`src/rtl/ecc_pkg.sv`:
```
// Shared constants for the ECC32 error monitor: decoder error codes and FSM state encodings.
package ecc_pkg;

    localparam logic [1:0] ERR_NONE = 2'b00;
    localparam logic [1:0] ERR_SGL  = 2'b01;
    localparam logic [1:0] ERR_DBL  = 2'b10;
    localparam logic [1:0] ERR_CHK  = 2'b11;

    localparam logic [1:0] ST_BLANK  = 2'd0;
    localparam logic [1:0] ST_RUN    = 2'd1;
    localparam logic [1:0] ST_FROZEN = 2'd2;

endpackage

```
`src/rtl/sat_counter.sv`:
```
// CNT_W-wide up-counter that sticks at all-ones; clear takes priority over increment.
module sat_counter #(
    parameter int CNT_W = 16
) (
    input  logic             clock,
    input  logic             clr,
    input  logic             inc,
    output logic [CNT_W-1:0] cnt
);

    logic [CNT_W-1:0] cnt_q, cnt_d;

    always_comb begin
        cnt_d = cnt_q;
        if (clr) begin
            cnt_d = '0;
        end else if (inc && (cnt_q != '1)) begin
            cnt_d = cnt_q + CNT_W'(1);
        end
    end

    always_ff @(posedge clock) begin
        cnt_q <= cnt_d;
    end

    assign cnt = cnt_q;

endmodule

```
`src/rtl/ecc32_err_monitor.sv`:
```
// Re-registers the ECC decoder output and keeps saturating error/word counts,
// a first-error capture and a double-error alarm, gated by a post-clear holdoff FSM.
module ecc32_err_monitor
    import ecc_pkg::*;
#(
    parameter int CNT_W   = 16,
    parameter int HOLDOFF = 8
) (
    input  logic             clock,
    input  logic             reset,
    input  logic             dec_vld,
    input  logic [31:0]      dec_data,
    input  logic [1:0]       dec_err,
    input  logic             cnt_clr,
    input  logic             freeze_on_dbl,
    output logic [31:0]      data_out,
    output logic             data_vld,
    output logic [1:0]       err_out,
    output logic [CNT_W-1:0] sec_cnt,
    output logic [CNT_W-1:0] ded_cnt,
    output logic [CNT_W-1:0] chk_cnt,
    output logic [CNT_W-1:0] word_cnt,
    output logic             first_err_vld,
    output logic [1:0]       first_err_code,
    output logic [CNT_W-1:0] first_err_word,
    output logic             ded_alarm,
    output logic [1:0]       state
);

    localparam int HW = (HOLDOFF > 1) ? $clog2(HOLDOFF) : 1;

    logic [31:0]      data_q;
    logic             vld_q;
    logic [1:0]       err_q;
    logic [1:0]       state_q, state_d;
    logic [HW-1:0]    hold_q, hold_d;
    logic             fe_vld_q, fe_vld_d;
    logic [1:0]       fe_code_q, fe_code_d;
    logic [CNT_W-1:0] fe_word_q, fe_word_d;
    logic             alarm_q, alarm_d;

    logic clr;
    logic counted;

    // Reset and VME clear share one path into the counters, capture and FSM.
    assign clr     = reset | cnt_clr;
    assign counted = (state_q == ST_RUN) && dec_vld && !clr;

    always_comb begin
        state_d = state_q;
        hold_d  = hold_q;
        if (clr) begin
            state_d = ST_BLANK;
            hold_d  = HW'(HOLDOFF - 1);
        end else begin
            case (state_q)
                ST_BLANK: begin
                    if (hold_q == '0) state_d = ST_RUN;
                    else              hold_d  = hold_q - HW'(1);
                end
                ST_RUN: begin
                    if (counted && (dec_err == ERR_DBL) && freeze_on_dbl) state_d = ST_FROZEN;
                end
                default: ;
            endcase
        end
    end

    always_comb begin
        fe_vld_d  = fe_vld_q;
        fe_code_d = fe_code_q;
        fe_word_d = fe_word_q;
        alarm_d   = counted && (dec_err == ERR_DBL);
        if (clr) begin
            fe_vld_d  = 1'b0;
            fe_code_d = ERR_NONE;
            fe_word_d = '0;
        end else if (counted && (dec_err != ERR_NONE) && !fe_vld_q) begin
            fe_vld_d  = 1'b1;
            fe_code_d = dec_err;
            fe_word_d = word_cnt;
        end
    end

    always_ff @(posedge clock) begin
        if (reset) begin
            data_q    <= '0;
            vld_q     <= 1'b0;
            err_q     <= ERR_NONE;
            state_q   <= ST_BLANK;
            hold_q    <= HW'(HOLDOFF - 1);
            fe_vld_q  <= 1'b0;
            fe_code_q <= ERR_NONE;
            fe_word_q <= '0;
            alarm_q   <= 1'b0;
        end else begin
            data_q    <= dec_data;
            vld_q     <= dec_vld;
            err_q     <= dec_err;
            state_q   <= state_d;
            hold_q    <= hold_d;
            fe_vld_q  <= fe_vld_d;
            fe_code_q <= fe_code_d;
            fe_word_q <= fe_word_d;
            alarm_q   <= alarm_d;
        end
    end

    sat_counter #(.CNT_W(CNT_W)) u_word_cnt (
        .clock (clock), .clr (clr), .inc (counted), .cnt (word_cnt)
    );
    sat_counter #(.CNT_W(CNT_W)) u_sec_cnt (
        .clock (clock), .clr (clr), .inc (counted && (dec_err == ERR_SGL)), .cnt (sec_cnt)
    );
    sat_counter #(.CNT_W(CNT_W)) u_ded_cnt (
        .clock (clock), .clr (clr), .inc (counted && (dec_err == ERR_DBL)), .cnt (ded_cnt)
    );
    sat_counter #(.CNT_W(CNT_W)) u_chk_cnt (
        .clock (clock), .clr (clr), .inc (counted && (dec_err == ERR_CHK)), .cnt (chk_cnt)
    );

    assign data_out       = data_q;
    assign data_vld       = vld_q;
    assign err_out        = err_q;
    assign first_err_vld  = fe_vld_q;
    assign first_err_code = fe_code_q;
    assign first_err_word = fe_word_q;
    assign ded_alarm      = alarm_q;
    assign state          = state_q;

endmodule
```
`config.mk`:
```
export PLATFORM = asap7
export DESIGN_NAME = ecc32_err_monitor
export DESIGN_NICKNAME = d
export VERILOG_FILES = /design/src/rtl/ecc_pkg.sv /design/src/rtl/sat_counter.sv /design/src/rtl/ecc32_err_monitor.sv
export SDC_FILE = /design/constraint.sdc
export NUM_CORES = 1
export LEC_CHECK = 0
export BUFFER_PORTS_ARGS = -buffer_cell BUFx2_ASAP7_75t_R
export CORE_MARGIN = 1
export CORE_UTILIZATION = 59
export CORNER = BC
export CTS_BUF_LIST = BUFx2_ASAP7_75t_R
export DETAILED_ROUTE_END_ITERATION = 8
export PLACE_DENSITY = 0.95
export SLEW_MARGIN = 20
export SYNTH_ARGS = -nofsm -noshare
export SYNTH_HDL_FRONTEND = slang
export SYNTH_SLANG_ARGS = --single-unit
```
`constraint.sdc`:
```
# times in ps, capacitances in fF
create_clock -name clock -period 340 [get_ports clock]
set_clock_uncertainty 15 [all_clocks]
set_input_delay 17 -clock clock [delete_from_list [all_inputs] [get_ports clock]]
set_output_delay 17 -clock clock [all_outputs]
set_load 2 [all_outputs]
```
==> summary.md, run 1 <==
| Metric | Value |
|---|---|
| Ys async rst share | `0%` |
| CP Data Arrival Time | `295 ps` |
| HP Class | `primary input to flop` |
| Synthesized area | `78.9 sq um` |
| Post-synthesis register bit count | `124` |
| Adder-Cell Fraction of Synth Area | `0%` |
| Ys Warns | `1` |
| Pwr Total | `0.000975 W` |
| H-tree levels | `4` |
| Total congestion overflow | `0` |
| Crit path kind | `flop to flop` |
| Main combinational cell family by area after synthesis | `simple AND/OR/NAND/NOR gates` |
| Share of layout cells above drive strength 1 | `52.7%` |
| P_sw | `0.000270 W` |
| Number of global-route vias before repair | `7112` |
| Crit path buf inv count | `1` |
| DRC | `0` |
| Largest net degree at the start of global routing | `45` |
| GRT Overall Usage | `16.4%` |
| VDD IR max | `0.00350 V` |
| Final nets | `996` |
| Drt first pass iters | `4` |
| Antenna Nets Post-Route | `0` |
| Worst Setup End Kind | `flop` |
| Worst path required time | `374 ps` |
| Instance count on the critical path | `6` |
| Syn Area/Cell | `0.128 sq um` |
| Yosys top cell by area | `DFFHQNx1` |
| Final wirelength | `2.52 mm` |
| Int Pwr | `0.000705 W` |
| Vias | `7363` |
| Top FF cell, synth | `DFFHQNx1` |
| Syn nets | `657` |
| CP delay by family, top | `simple AND/OR/NAND/NOR gates` |
| Yosys cell types | `31` |
| Drt via density | `6.99` |
| Xor/xnor share of the synthesized area | `3.05%` |
| Clock transition at path regs | `23 ps` |
| CTS Sinks | `124` |
| Row count | `42` |
| IO Port Bufs | `159` |
| Hold Crit Depth | `5` |
| CP Cell Sequence | `NAND2x1 -> OR3x2 -> OR3x1 -> BUFx3 -> NAND2x1 -> OA211x2` |
| First-pass GRT wire length | `3.66 mm` |
| Crit path time final | `261 ps` |
| Crit Path Max Fanout | `33` |
| Leak Pwr | `66.5 nW` |
| Comb power frac | `11.0%` |
| Status | `finished clean` |
| RSZ-0062 raised after global routing | `false` |
| Final Util | `81.8%` |
| Synth top area cells | `DFFHQNx1 46%, INVx1 7.5%, AND2x2 6.1%` |
| Setup TNS | `0 ps` |
| Routed length per instance | `2.39 um` |
| CP peak stage delay | `68 ps` |
| Max_slew headroom | `46.2%` |
| Power per cell area | `9130 mW/mm^2` |
| DIE WIDTH | `13.6 um` |
| Clock Path Buffers | `2` |
| Number of max-cap violations | `0` |
| Max Slew Vio Count | `0` |
| Top-count cell post-synth | `INVx1` |
| Ant diodes | `0` |
| Most used cell, CP | `NAND2x1` |
| Clk Latency, worst-skew pair | `64 ps` |
| Clock share of power | `32.0%` |
| Design area | `107 sq um` |
| Simple-gate share of the synthesized area | `27.4%` |
| Starting Density | `60.5%` |
| DP Wirelength | `1.23 mm` |
| Tcrit/Tclk final | `76.8%` |
| CTS Buf Count | `17` |
| Complex-gate fraction of the synthesized area | `13.7%` |
| Chip height | `13.6 um` |
| Reg2reg path depth | `6` |
| Layout Area Growth over Synthesis | `35.3%` |
| F_max | `3.83 GHz` |
| Switching fraction of total power | `27.7%` |
| Detailed Route Iter0 Violations | `202` |
| Final Hold Violating Endpoints | `0` |
| Endpoints failing setup | `0` |
| Placed cell area | `91.3 sq um` |
| TritonCTS clock tree | `built` |
| Slowest stage cell on the critical path | `DFFHQNx1` |
| GPL Wtd Cong | `0.583` |
| Total Die Area | `184 sq um` |
| Sequential fraction of the synthesis area | `45.8%` |
| Post-cts resize count | `0` |
| Area of the core | `130 sq um` |
| Root Buffer | `BUFx2` |
| Post-synth top cells | `135 x INVx1, 124 x DFFHQNx1, 55 x AND2x2` |
| Slew at the pin closest to its max-slew limit | `172 ps` |
| Yosys top cell area share | `45.8%` |
| Mapped Cells | `618` |
| CP startpoint kind | `flop` |
| Sequential share of power | `57.0%` |
| I/O pin cnt | `160` |
-- timing repair --
action / 4_1_cts / 5_1_grt
hold endpoints to repair: 72 / 4
setup buffers: 0 / 0
hold buffers: 175 / 6
-- layout make-up --
type,instances,area [sq um]
Inverter,135,5.90
Sequential cell,124,36.2
Timing Repair Buffer,344,25.2
Tap cell,84,2.45
Multi-Input combinational cell,335,34.8
Clock buffer,21,1.53
Clock inverter,11,0.671
Fill cell,467,23.7
-- worst reg2reg max path: stages (launching register included) --
cell and delay [ps]:
DFFHQNx1 68, NAND2x1 14, OR3x2 36, OR3x1 24, BUFx3 30, NAND2x1 40, OA211x2 24
-- registers in the layout (all words and copies together) (netlist names) --
signal / count
data_out: 32
first_err_word: 16
u_chk_cnt.cnt: 16
u_ded_cnt.cnt: 16
u_sec_cnt.cnt: 16
u_word_cnt.cnt: 16
hold_q: 3
err_out: 2
first_err_code: 2
state: 2
data_vld: 1
ded_alarm: 1
first_err_vld: 1
-- power by group through the flow --
stage	combinational, W	clock [W]	sequential [W]
floorplan	0.0000332	0	0.000575
global placement	0.0000547	0	0.000576
detailed placement	0.0000556	0	0.000576
CTS	0.0000980	0.000295	0.000554
global route	0.000110	0.000324	0.000556
finish	0.000107	0.000312	0.000556
-- kinds of logic (layout without fill, tap and decap cells) --
logic type / after synthesis / after routing
flops: 124 / 124
simple gates: 223 / 223
xor+xnor: 15 / 15
compound gates: 97 / 97
buf+inv: 159 / 511
-- placed cells by master (no fill, tap or decap), types with 15 or more instances in the layout --
cell	synthesis	routed
NOR2x1	19	19
AO21x1	24	24
OR5x1	19	19
OR4x1	20	20
INVx1	135	135
AND3x1	27	27
NAND2x1	25	25
OA211x2	28	28
BUFx2	15	361
OR3x1	19	19
AND2x2	55	55
OA21x2	17	17
DFFHQNx1	124	124
XNOR2x2	15	15
-- final timing paths --
| path | startpoint | to | slack, ps |
|---|---|---|---|
| worst max-delay path | state[1] | first_err_word[7] | 79 |
| worst min-delay path | dec_err[1] | u_sec_cnt.cnt[15] | 1 |
| worst min register to register | hold_q[2] | hold_q[2] | 24 |
| worst max register to register | state[1] | first_err_word[7] | 79 |
-- per-stage QoR --
step | std cells | hold slack, ps | worst slack, ps
2_1_floorplan | 618 | 4.15 | 115
3_3_place_gp | 841 | 15.8 | 102
3_5_place_dp | 841 | 15.8 | 97.1
4_1_cts | 1048 | -12.5 | 96.7
5_1_grt | 1054 | -0.302 | 82.0
6_report | 1054 | 1.21 | 79.0
-- routing by layer --
layer	vias up	part of all wire, %	track usage (%)	wire length [um]
M1	2704	-	-	-
M2	3783	28	28.4	693
M3	693	51	36.2	1290
M4	183	11	4.70	278
M5	0	10	10.9	255
M6	0	0	0	0
M7	-	0	0	0
Note: power is estimated with default switching activity, not from simulation.
==> run 2: changes to the inputs <==
--- a/config.mk
+++ b/config.mk
@@ -7,11 +7,11 @@
 export LEC_CHECK = 0
 export BUFFER_PORTS_ARGS = -buffer_cell BUFx2_ASAP7_75t_R
 export CORE_MARGIN = 1
-export CORE_UTILIZATION = 59
+export CORE_UTILIZATION = 55
 export CORNER = BC
 export CTS_BUF_LIST = BUFx2_ASAP7_75t_R
 export DETAILED_ROUTE_END_ITERATION = 8
-export PLACE_DENSITY = 0.95
+export PLACE_DENSITY = 0.91
 export SLEW_MARGIN = 20
 export SYNTH_ARGS = -nofsm -noshare
 export SYNTH_HDL_FRONTEND = slang
==> constraint.sdc (replaced) <==
# times in ps, capacitances in fF
create_clock -name clock -period 260 [get_ports clock]
set_clock_uncertainty 15 [all_clocks]
set_input_delay 13 -clock clock [delete_from_list [all_inputs] [get_ports clock]]
set_output_delay 13 -clock clock [all_outputs]
set_load 2 [all_outputs]
==> run 2 against run 1 <==
Net effect:
- power grew 32%
- clock-buffer cell count shrank 1
- setup slack lost 57 ps
- die area grew 6.2%
- first-iteration DRC count shrank 15%
- largest cell class unchanged
- final cell count grew 1.3%
- largest power group unchanged
- register-to-register slack lost 57 ps
- critical endpoint is now u_chk_cnt.cnt[4]
- hold slack gained 3.8 ps
==> summary.md, run 2 (synthesis gave the netlist of run 1 again) <==
| Metric | Value |
|---|---|
| Status | `finished clean` |
| Worst flop-to-flop path startpoint | `u_chk_cnt.cnt[3]` |
| WHS Endpoint | `hold_q[2]` |
| CP startpoint kind | `flop` |
| GPL Wtd Cong | `0.578` |
| Setup bufs post-CTS | `0` |
| RSZ-0062 raised after global routing | `false` |
| Drt via density | `6.69` |
| DP Wirelength | `1.23 mm` |
| Total Die Area | `195 sq um` |
| Area of the core | `142 sq um` |
| DIE WIDTH | `14.0 um` |
| Row count | `44` |
| CP Data Arrival Time | `273 ps` |
| Layout Area Growth over Synthesis | `36.6%` |
| Total congestion overflow | `0` |
| GR Layer Usage M2 | `26.0%` |
| Pwr Total | `0.00129 W` |
| Worst Setup End Kind | `flop` |
| GRT Overall Usage | `14.0%` |
| Share of layout cells above drive strength 1 | `53.2%` |
| F_max | `4.19 GHz` |
| HP Class | `primary input to flop` |
| Drt first pass iters | `4` |
| I/O pin cnt | `160` |
| Ant diodes | `0` |
| Largest net degree at the start of global routing | `43` |
| Crit path time final | `238 ps` |
| Commonest non-fill, non-tap cell in the layout | `BUFx2` |
| Leak Pwr | `67.6 nW` |
| Worst reg2reg setup slack | `22 ps` |
| CTS Buf Count | `17` |
| GR Util M4 | `4.60%` |
| Clock Path Buffers | `2` |
| CTS Sinks | `124` |
| Final wirelength | `2.34 mm` |
| Final nets | `1006` |
| Hold Crit Depth | `6` |
| Max_slew headroom | `45.8%` |
| Reg2reg end | `u_chk_cnt.cnt[4]` |
| Slew at the pin closest to its max-slew limit | `173 ps` |
| Tcrit/Tclk final | `91.7%` |
| Reg2reg path depth | `5` |
| Antenna Nets Post-Route | `0` |
| Worst path required time | `295 ps` |
| First-pass GRT wire length | `3.42 mm` |
| Routed length per instance | `2.19 um` |
| Max Slew Vio Count | `0` |
| Flip-flop count of the largest register after layout | `32` |
| Endpoints failing setup | `0` |
| Post-cts resize count | `0` |
| Setup TNS | `0 ps` |
| Starting Density | `55.6%` |
| Crit Path Max Fanout | `15` |
| Number of max-cap violations | `0` |
| Number of global-route vias before repair | `6759` |
| Final Hold Violating Endpoints | `0` |
| Vias | `7147` |
| Global routing usage on M3 | `31.4%` |
| Chip height | `14.0 um` |
| Root Buffer | `BUFx2` |
| TritonCTS clock tree | `built` |
| Power per cell area | `11900 mW/mm^2` |
| Crit path kind | `flop to flop` |
| Busiest layer in global routing | `M3` |
| Commonest cells after routing, fill and taps aside | `364 x BUFx2, 135 x INVx1, 124 x DFFHQNx1` |
| DRC | `0` |
| H-tree levels | `4` |
| IO Port Bufs | `159` |
| Clk Latency, worst-skew pair | `60 ps` |
| Clock transition at path regs | `24 ps` |
| VDD IR max | `0.00416 V` |
| Detailed Route Iter0 Violations | `171` |
| Hold Startpoint | `reset` |
==> run 2: cell types whose count changed in the layout (fill, tap and decap cells not counted) <==
cell	change
INVx5	+1
INVx3	+1
INVx4	+4
BUFx6f	-1
INVx2	-5
BUFx3	+7
BUFx2	+3
==> run 2: layout make-up <==
type / count / area, sq um
fill: 530 / 34.0
inverter: 135 / 5.90
timing repair buffer: 354 / 26.0
clock buffer: 20 / 1.46
multi-input combinational: 335 / 34.8
sequential: 124 / 36.2
tap: 88 / 2.57
clock inverter: 12 / 0.904
==> run 2: worst max-delay path by stage <==
stage | start | end | slack, ps
floorplan | u_chk_cnt.cnt[2] | u_chk_cnt.cnt[4] | 35
CTS | u_chk_cnt.cnt[3] | u_chk_cnt.cnt[4] | 23
global placement | u_chk_cnt.cnt[3] | u_chk_cnt.cnt[4] | 26
detailed placement | u_chk_cnt.cnt[3] | u_chk_cnt.cnt[4] | 21
global route | u_chk_cnt.cnt[3] | u_chk_cnt.cnt[4] | 15
finish | u_chk_cnt.cnt[3] | u_chk_cnt.cnt[4] | 22
==> run 2: per-layer routing <==
layer / routed length (um) / vias to the layer above / share of wire [%]
M3: 1240 / 588 / 53
M6: 0 / 2 / 0
M1: - / 2724 / -
M7: 4 / - / 0.17
M2: 718 / 3722 / 31
M5: 99 / 2 / 4.2
M4: 270 / 109 / 12
==> run 2: per-stage QoR <==
step,cells,setup slack (ps),hold slack [ps],utilization [%],area (sq um)
2_1_floorplan,618,35.0,0.153,-,78.9
3_3_place_gp,851,25.8,11.7,64.8,91.9
3_5_place_dp,851,21.2,11.9,64.8,91.9
4_1_cts,1061,22.9,-16.0,75.6,107
5_1_grt,1068,14.6,1.01,76.0,108
6_report,1068,21.6,4.98,76.0,108
==> run 2: worst max-delay path, cell delays in order (launching register included) <==
cell	delay [ps]
DFFHQNx1	49
OR5x1	45
OR3x2	33
OAI21x1	44
OA21x2	27
OA21x2	16
==> run 2: repair_timing <==
| action | in CTS | in global routing |
|---|---|---|
| hold buffers | 178 | 7 |
| endpoints found under the hold margin | 74 | 4 |
| setup endpoints to repair | 0 | 0 |
==> run 2: power breakdown <==
group	switching, W	internal, W
Clock	0.000292	0.000126
Sequential	0.00000547	0.000721
Combinational	0.0000604	0.0000808
Total	0.000358	0.000927
==> run 3: changes to the inputs <==
--- a/config.mk
+++ b/config.mk
@@ -7,11 +7,12 @@
 export LEC_CHECK = 0
 export BUFFER_PORTS_ARGS = -buffer_cell BUFx2_ASAP7_75t_R
 export CORE_MARGIN = 1
-export CORE_UTILIZATION = 55
+export CORE_UTILIZATION = 59
 export CORNER = BC
 export CTS_BUF_LIST = BUFx2_ASAP7_75t_R
 export DETAILED_ROUTE_END_ITERATION = 8
-export PLACE_DENSITY = 0.91
+export PLACE_DENSITY = 0.95
+export SETUP_SLACK_MARGIN = 30.0
 export SLEW_MARGIN = 20
 export SYNTH_ARGS = -nofsm -noshare
 export SYNTH_HDL_FRONTEND = slang
==> constraint.sdc (replaced) <==
# times in ps, capacitances in fF
create_clock -name clock -period 310 [get_ports clock]
set_clock_uncertainty 15 [all_clocks]
set_input_delay 15.5 -clock clock [delete_from_list [all_inputs] [get_ports clock]]
set_output_delay 15.5 -clock clock [all_outputs]
set_load 2 [all_outputs]
==> run 3 against run 2 <==
Net effect:
- final cell count decreased by 1.0%
- setup slack improved by 35 ps
- clock-buffer cell count decreased by 3
- first-iteration DRC count fell by 5.3%
- flip-flop and latch count is the same
- via count rose by 6.2%
- clock power down 11%
- die area fell by 5.8%
- critical path type unchanged
- critical endpoint is now u_ded_cnt.cnt[12]
==> summary.md, run 3 (synthesis gave the netlist of run 1 again) <==
| Metric | Value |
|---|---|
| Post-placement cell count | `840` |
| DP Wirelength | `1.23 mm` |
| Drt first pass iters | `4` |
| Setup TNS | `0 ps` |
| Number of max-cap violations | `0` |
| Clk Latency, worst-skew pair | `65 ps` |
| VDD IR max | `0.00409 V` |
| HP Class | `primary input to flop` |
| Final wirelength | `2.62 mm` |
| Chip height | `13.6 um` |
| Clock transition at path regs | `31 ps` |
| M3 wire length | `1.36 mm` |
| Status | `finished clean` |
| Commonest cells after routing, fill and taps aside | `361 x BUFx2, 135 x INVx1, 124 x DFFHQNx1` |
| Final nets | `999` |
| Worst Setup End Kind | `flop` |
| Leak Pwr | `66.9 nW` |
| Largest net degree at the start of global routing | `66` |
| Crit path buf inv count | `0` |
| Endpoints failing setup | `0` |
| Layout Area Growth over Synthesis | `35.8%` |
| Crit Path Max Fanout | `9` |
| Total Die Area | `184 sq um` |
| Crit path time final | `254 ps` |
| Detailed Route Iter0 Violations | `162` |
| Commonest non-fill, non-tap cell in the layout | `BUFx2` |
| Power per cell area | `10300 mW/mm^2` |
| CP Cell Sequence | `OR5x1 -> OR4x1 -> AND4x2 -> NAND2x1 -> AND3x1` |
| DIE WIDTH | `13.6 um` |
| Row count | `42` |
| Final Hold Violating Endpoints | `0` |
| GRT Overall Usage | `16.2%` |
| Max Slew Vio Count | `0` |
| First-pass GRT wire length | `3.62 mm` |
| Max_slew headroom | `45.9%` |
| CP Data Arrival Time | `290 ps` |
| TritonCTS clock tree | `built` |
| Top sig layer | `M7` |
| CTS Sinks | `124` |
| Area of the core | `130 sq um` |
| Share of layout cells above drive strength 1 | `52.8%` |
| CP startpoint kind | `flop` |
| CP delay by family, top | `simple AND/OR/NAND/NOR gates` |
| I/O pin cnt | `160` |
| Worst path required time | `346 ps` |
| Number of global-route vias before repair | `7039` |
| RSZ-0062 raised after global routing | `false` |
| Finished Layout Cells | `1057` |
| DRC | `0` |
| M4 Routed Length | `308 um` |
| CTS Buf Count | `17` |
| Final Util | `82.1%` |
| Routed length per instance | `2.48 um` |
| Root Buffer | `BUFx2` |
| CP peak stage delay | `55 ps` |
| Ant diodes | `0` |
| Flip-flop count of the largest register after layout | `32` |
| Total congestion overflow | `0` |
| IO Port Bufs | `159` |
| F_max | `3.94 GHz` |
| DRT M2 WL | `699 um` |
| Antenna Nets Post-Route | `0` |
| GPL Wtd Cong | `0.580` |
| Starting Density | `60.5%` |
| Vias | `7591` |
| Crit path kind | `flop to flop` |
| Post-cts resize count | `0` |
| H-tree levels | `4` |
| Drt via density | `7.18` |
| Clock Path Buffers | `2` |
| Slew at the pin closest to its max-slew limit | `173 ps` |
| Slowest stage cell on the critical path | `DFFHQNx1` |
| Tcrit/Tclk final | `81.9%` |
run 3: cell types whose count changed in the layout (fill, tap and decap cells not counted), sizes merged:
cell and delta:
BUF -10, INV +3
run 3: timing repair:
item	CTS	global route
hold endpoints to repair	61	5
hold buffers	175	10
setup endpoints to repair	0	0
setup buffers	0	0
run 3: final timing paths:
check / startpoint / endpoint / slack (ps) / depth (start not counted)
hold / removal: freeze_on_dbl / state[1] / 3 / 7
setup reg to reg: u_ded_cnt.cnt[1] / u_ded_cnt.cnt[12] / 56 / 5
setup / recovery: u_ded_cnt.cnt[1] / u_ded_cnt.cnt[12] / 56 / 5
hold reg to reg: u_sec_cnt.cnt[2] / u_sec_cnt.cnt[2] / 24 / 1
run 3: metal layers:
| metal | vias up | global-route usage [%] |
|---|---|---|
| M1 | 2710 | - |
| M2 | 3838 | 28.0 |
| M3 | 801 | 37.3 |
| M4 | 220 | 4.66 |
| M5 | 12 | 8.52 |
| M6 | 10 | 0 |
| M7 | - | 0.253 |
run 3: power by group:
group	switching [W]	leakage [nW]	internal, W	total [W]
registers	0.00000470	20.2	0.000605	0.000610
logic	0.0000517	45.1	0.0000674	0.000119
clock network	0.000270	1.64	0.000104	0.000374
run 3: worst register-to-register path, delay by kind of cell (launching register included):
kind	cells	stage delay, ps
simple gates	5	172
flops	1	55
run 3: metrics by stage:
step	power [W]	worst slack (ps)	instance area [sq um]	hold slack, ps
after floorplan	0.000668	85.0	78.9	2.65
after global placement	0.000690	71.6	91.2	14.2
after detailed placement	0.000692	66.9	91.2	14.4
after CTS	0.00107	63.9	106	-15.6
after global routing	0.00112	50.6	107	1.62
final	0.00110	56.2	107	2.97
run 3: layout make-up:
class,instances,area [sq um]
clock buffers,17,1.24
clock inverters,15,1.24
fillers,472,23.3
inverters,135,5.90
multi-input cells,335,34.8
flip-flops and latches,124,36.2
well taps,84,2.45
repair buffers,347,25.3
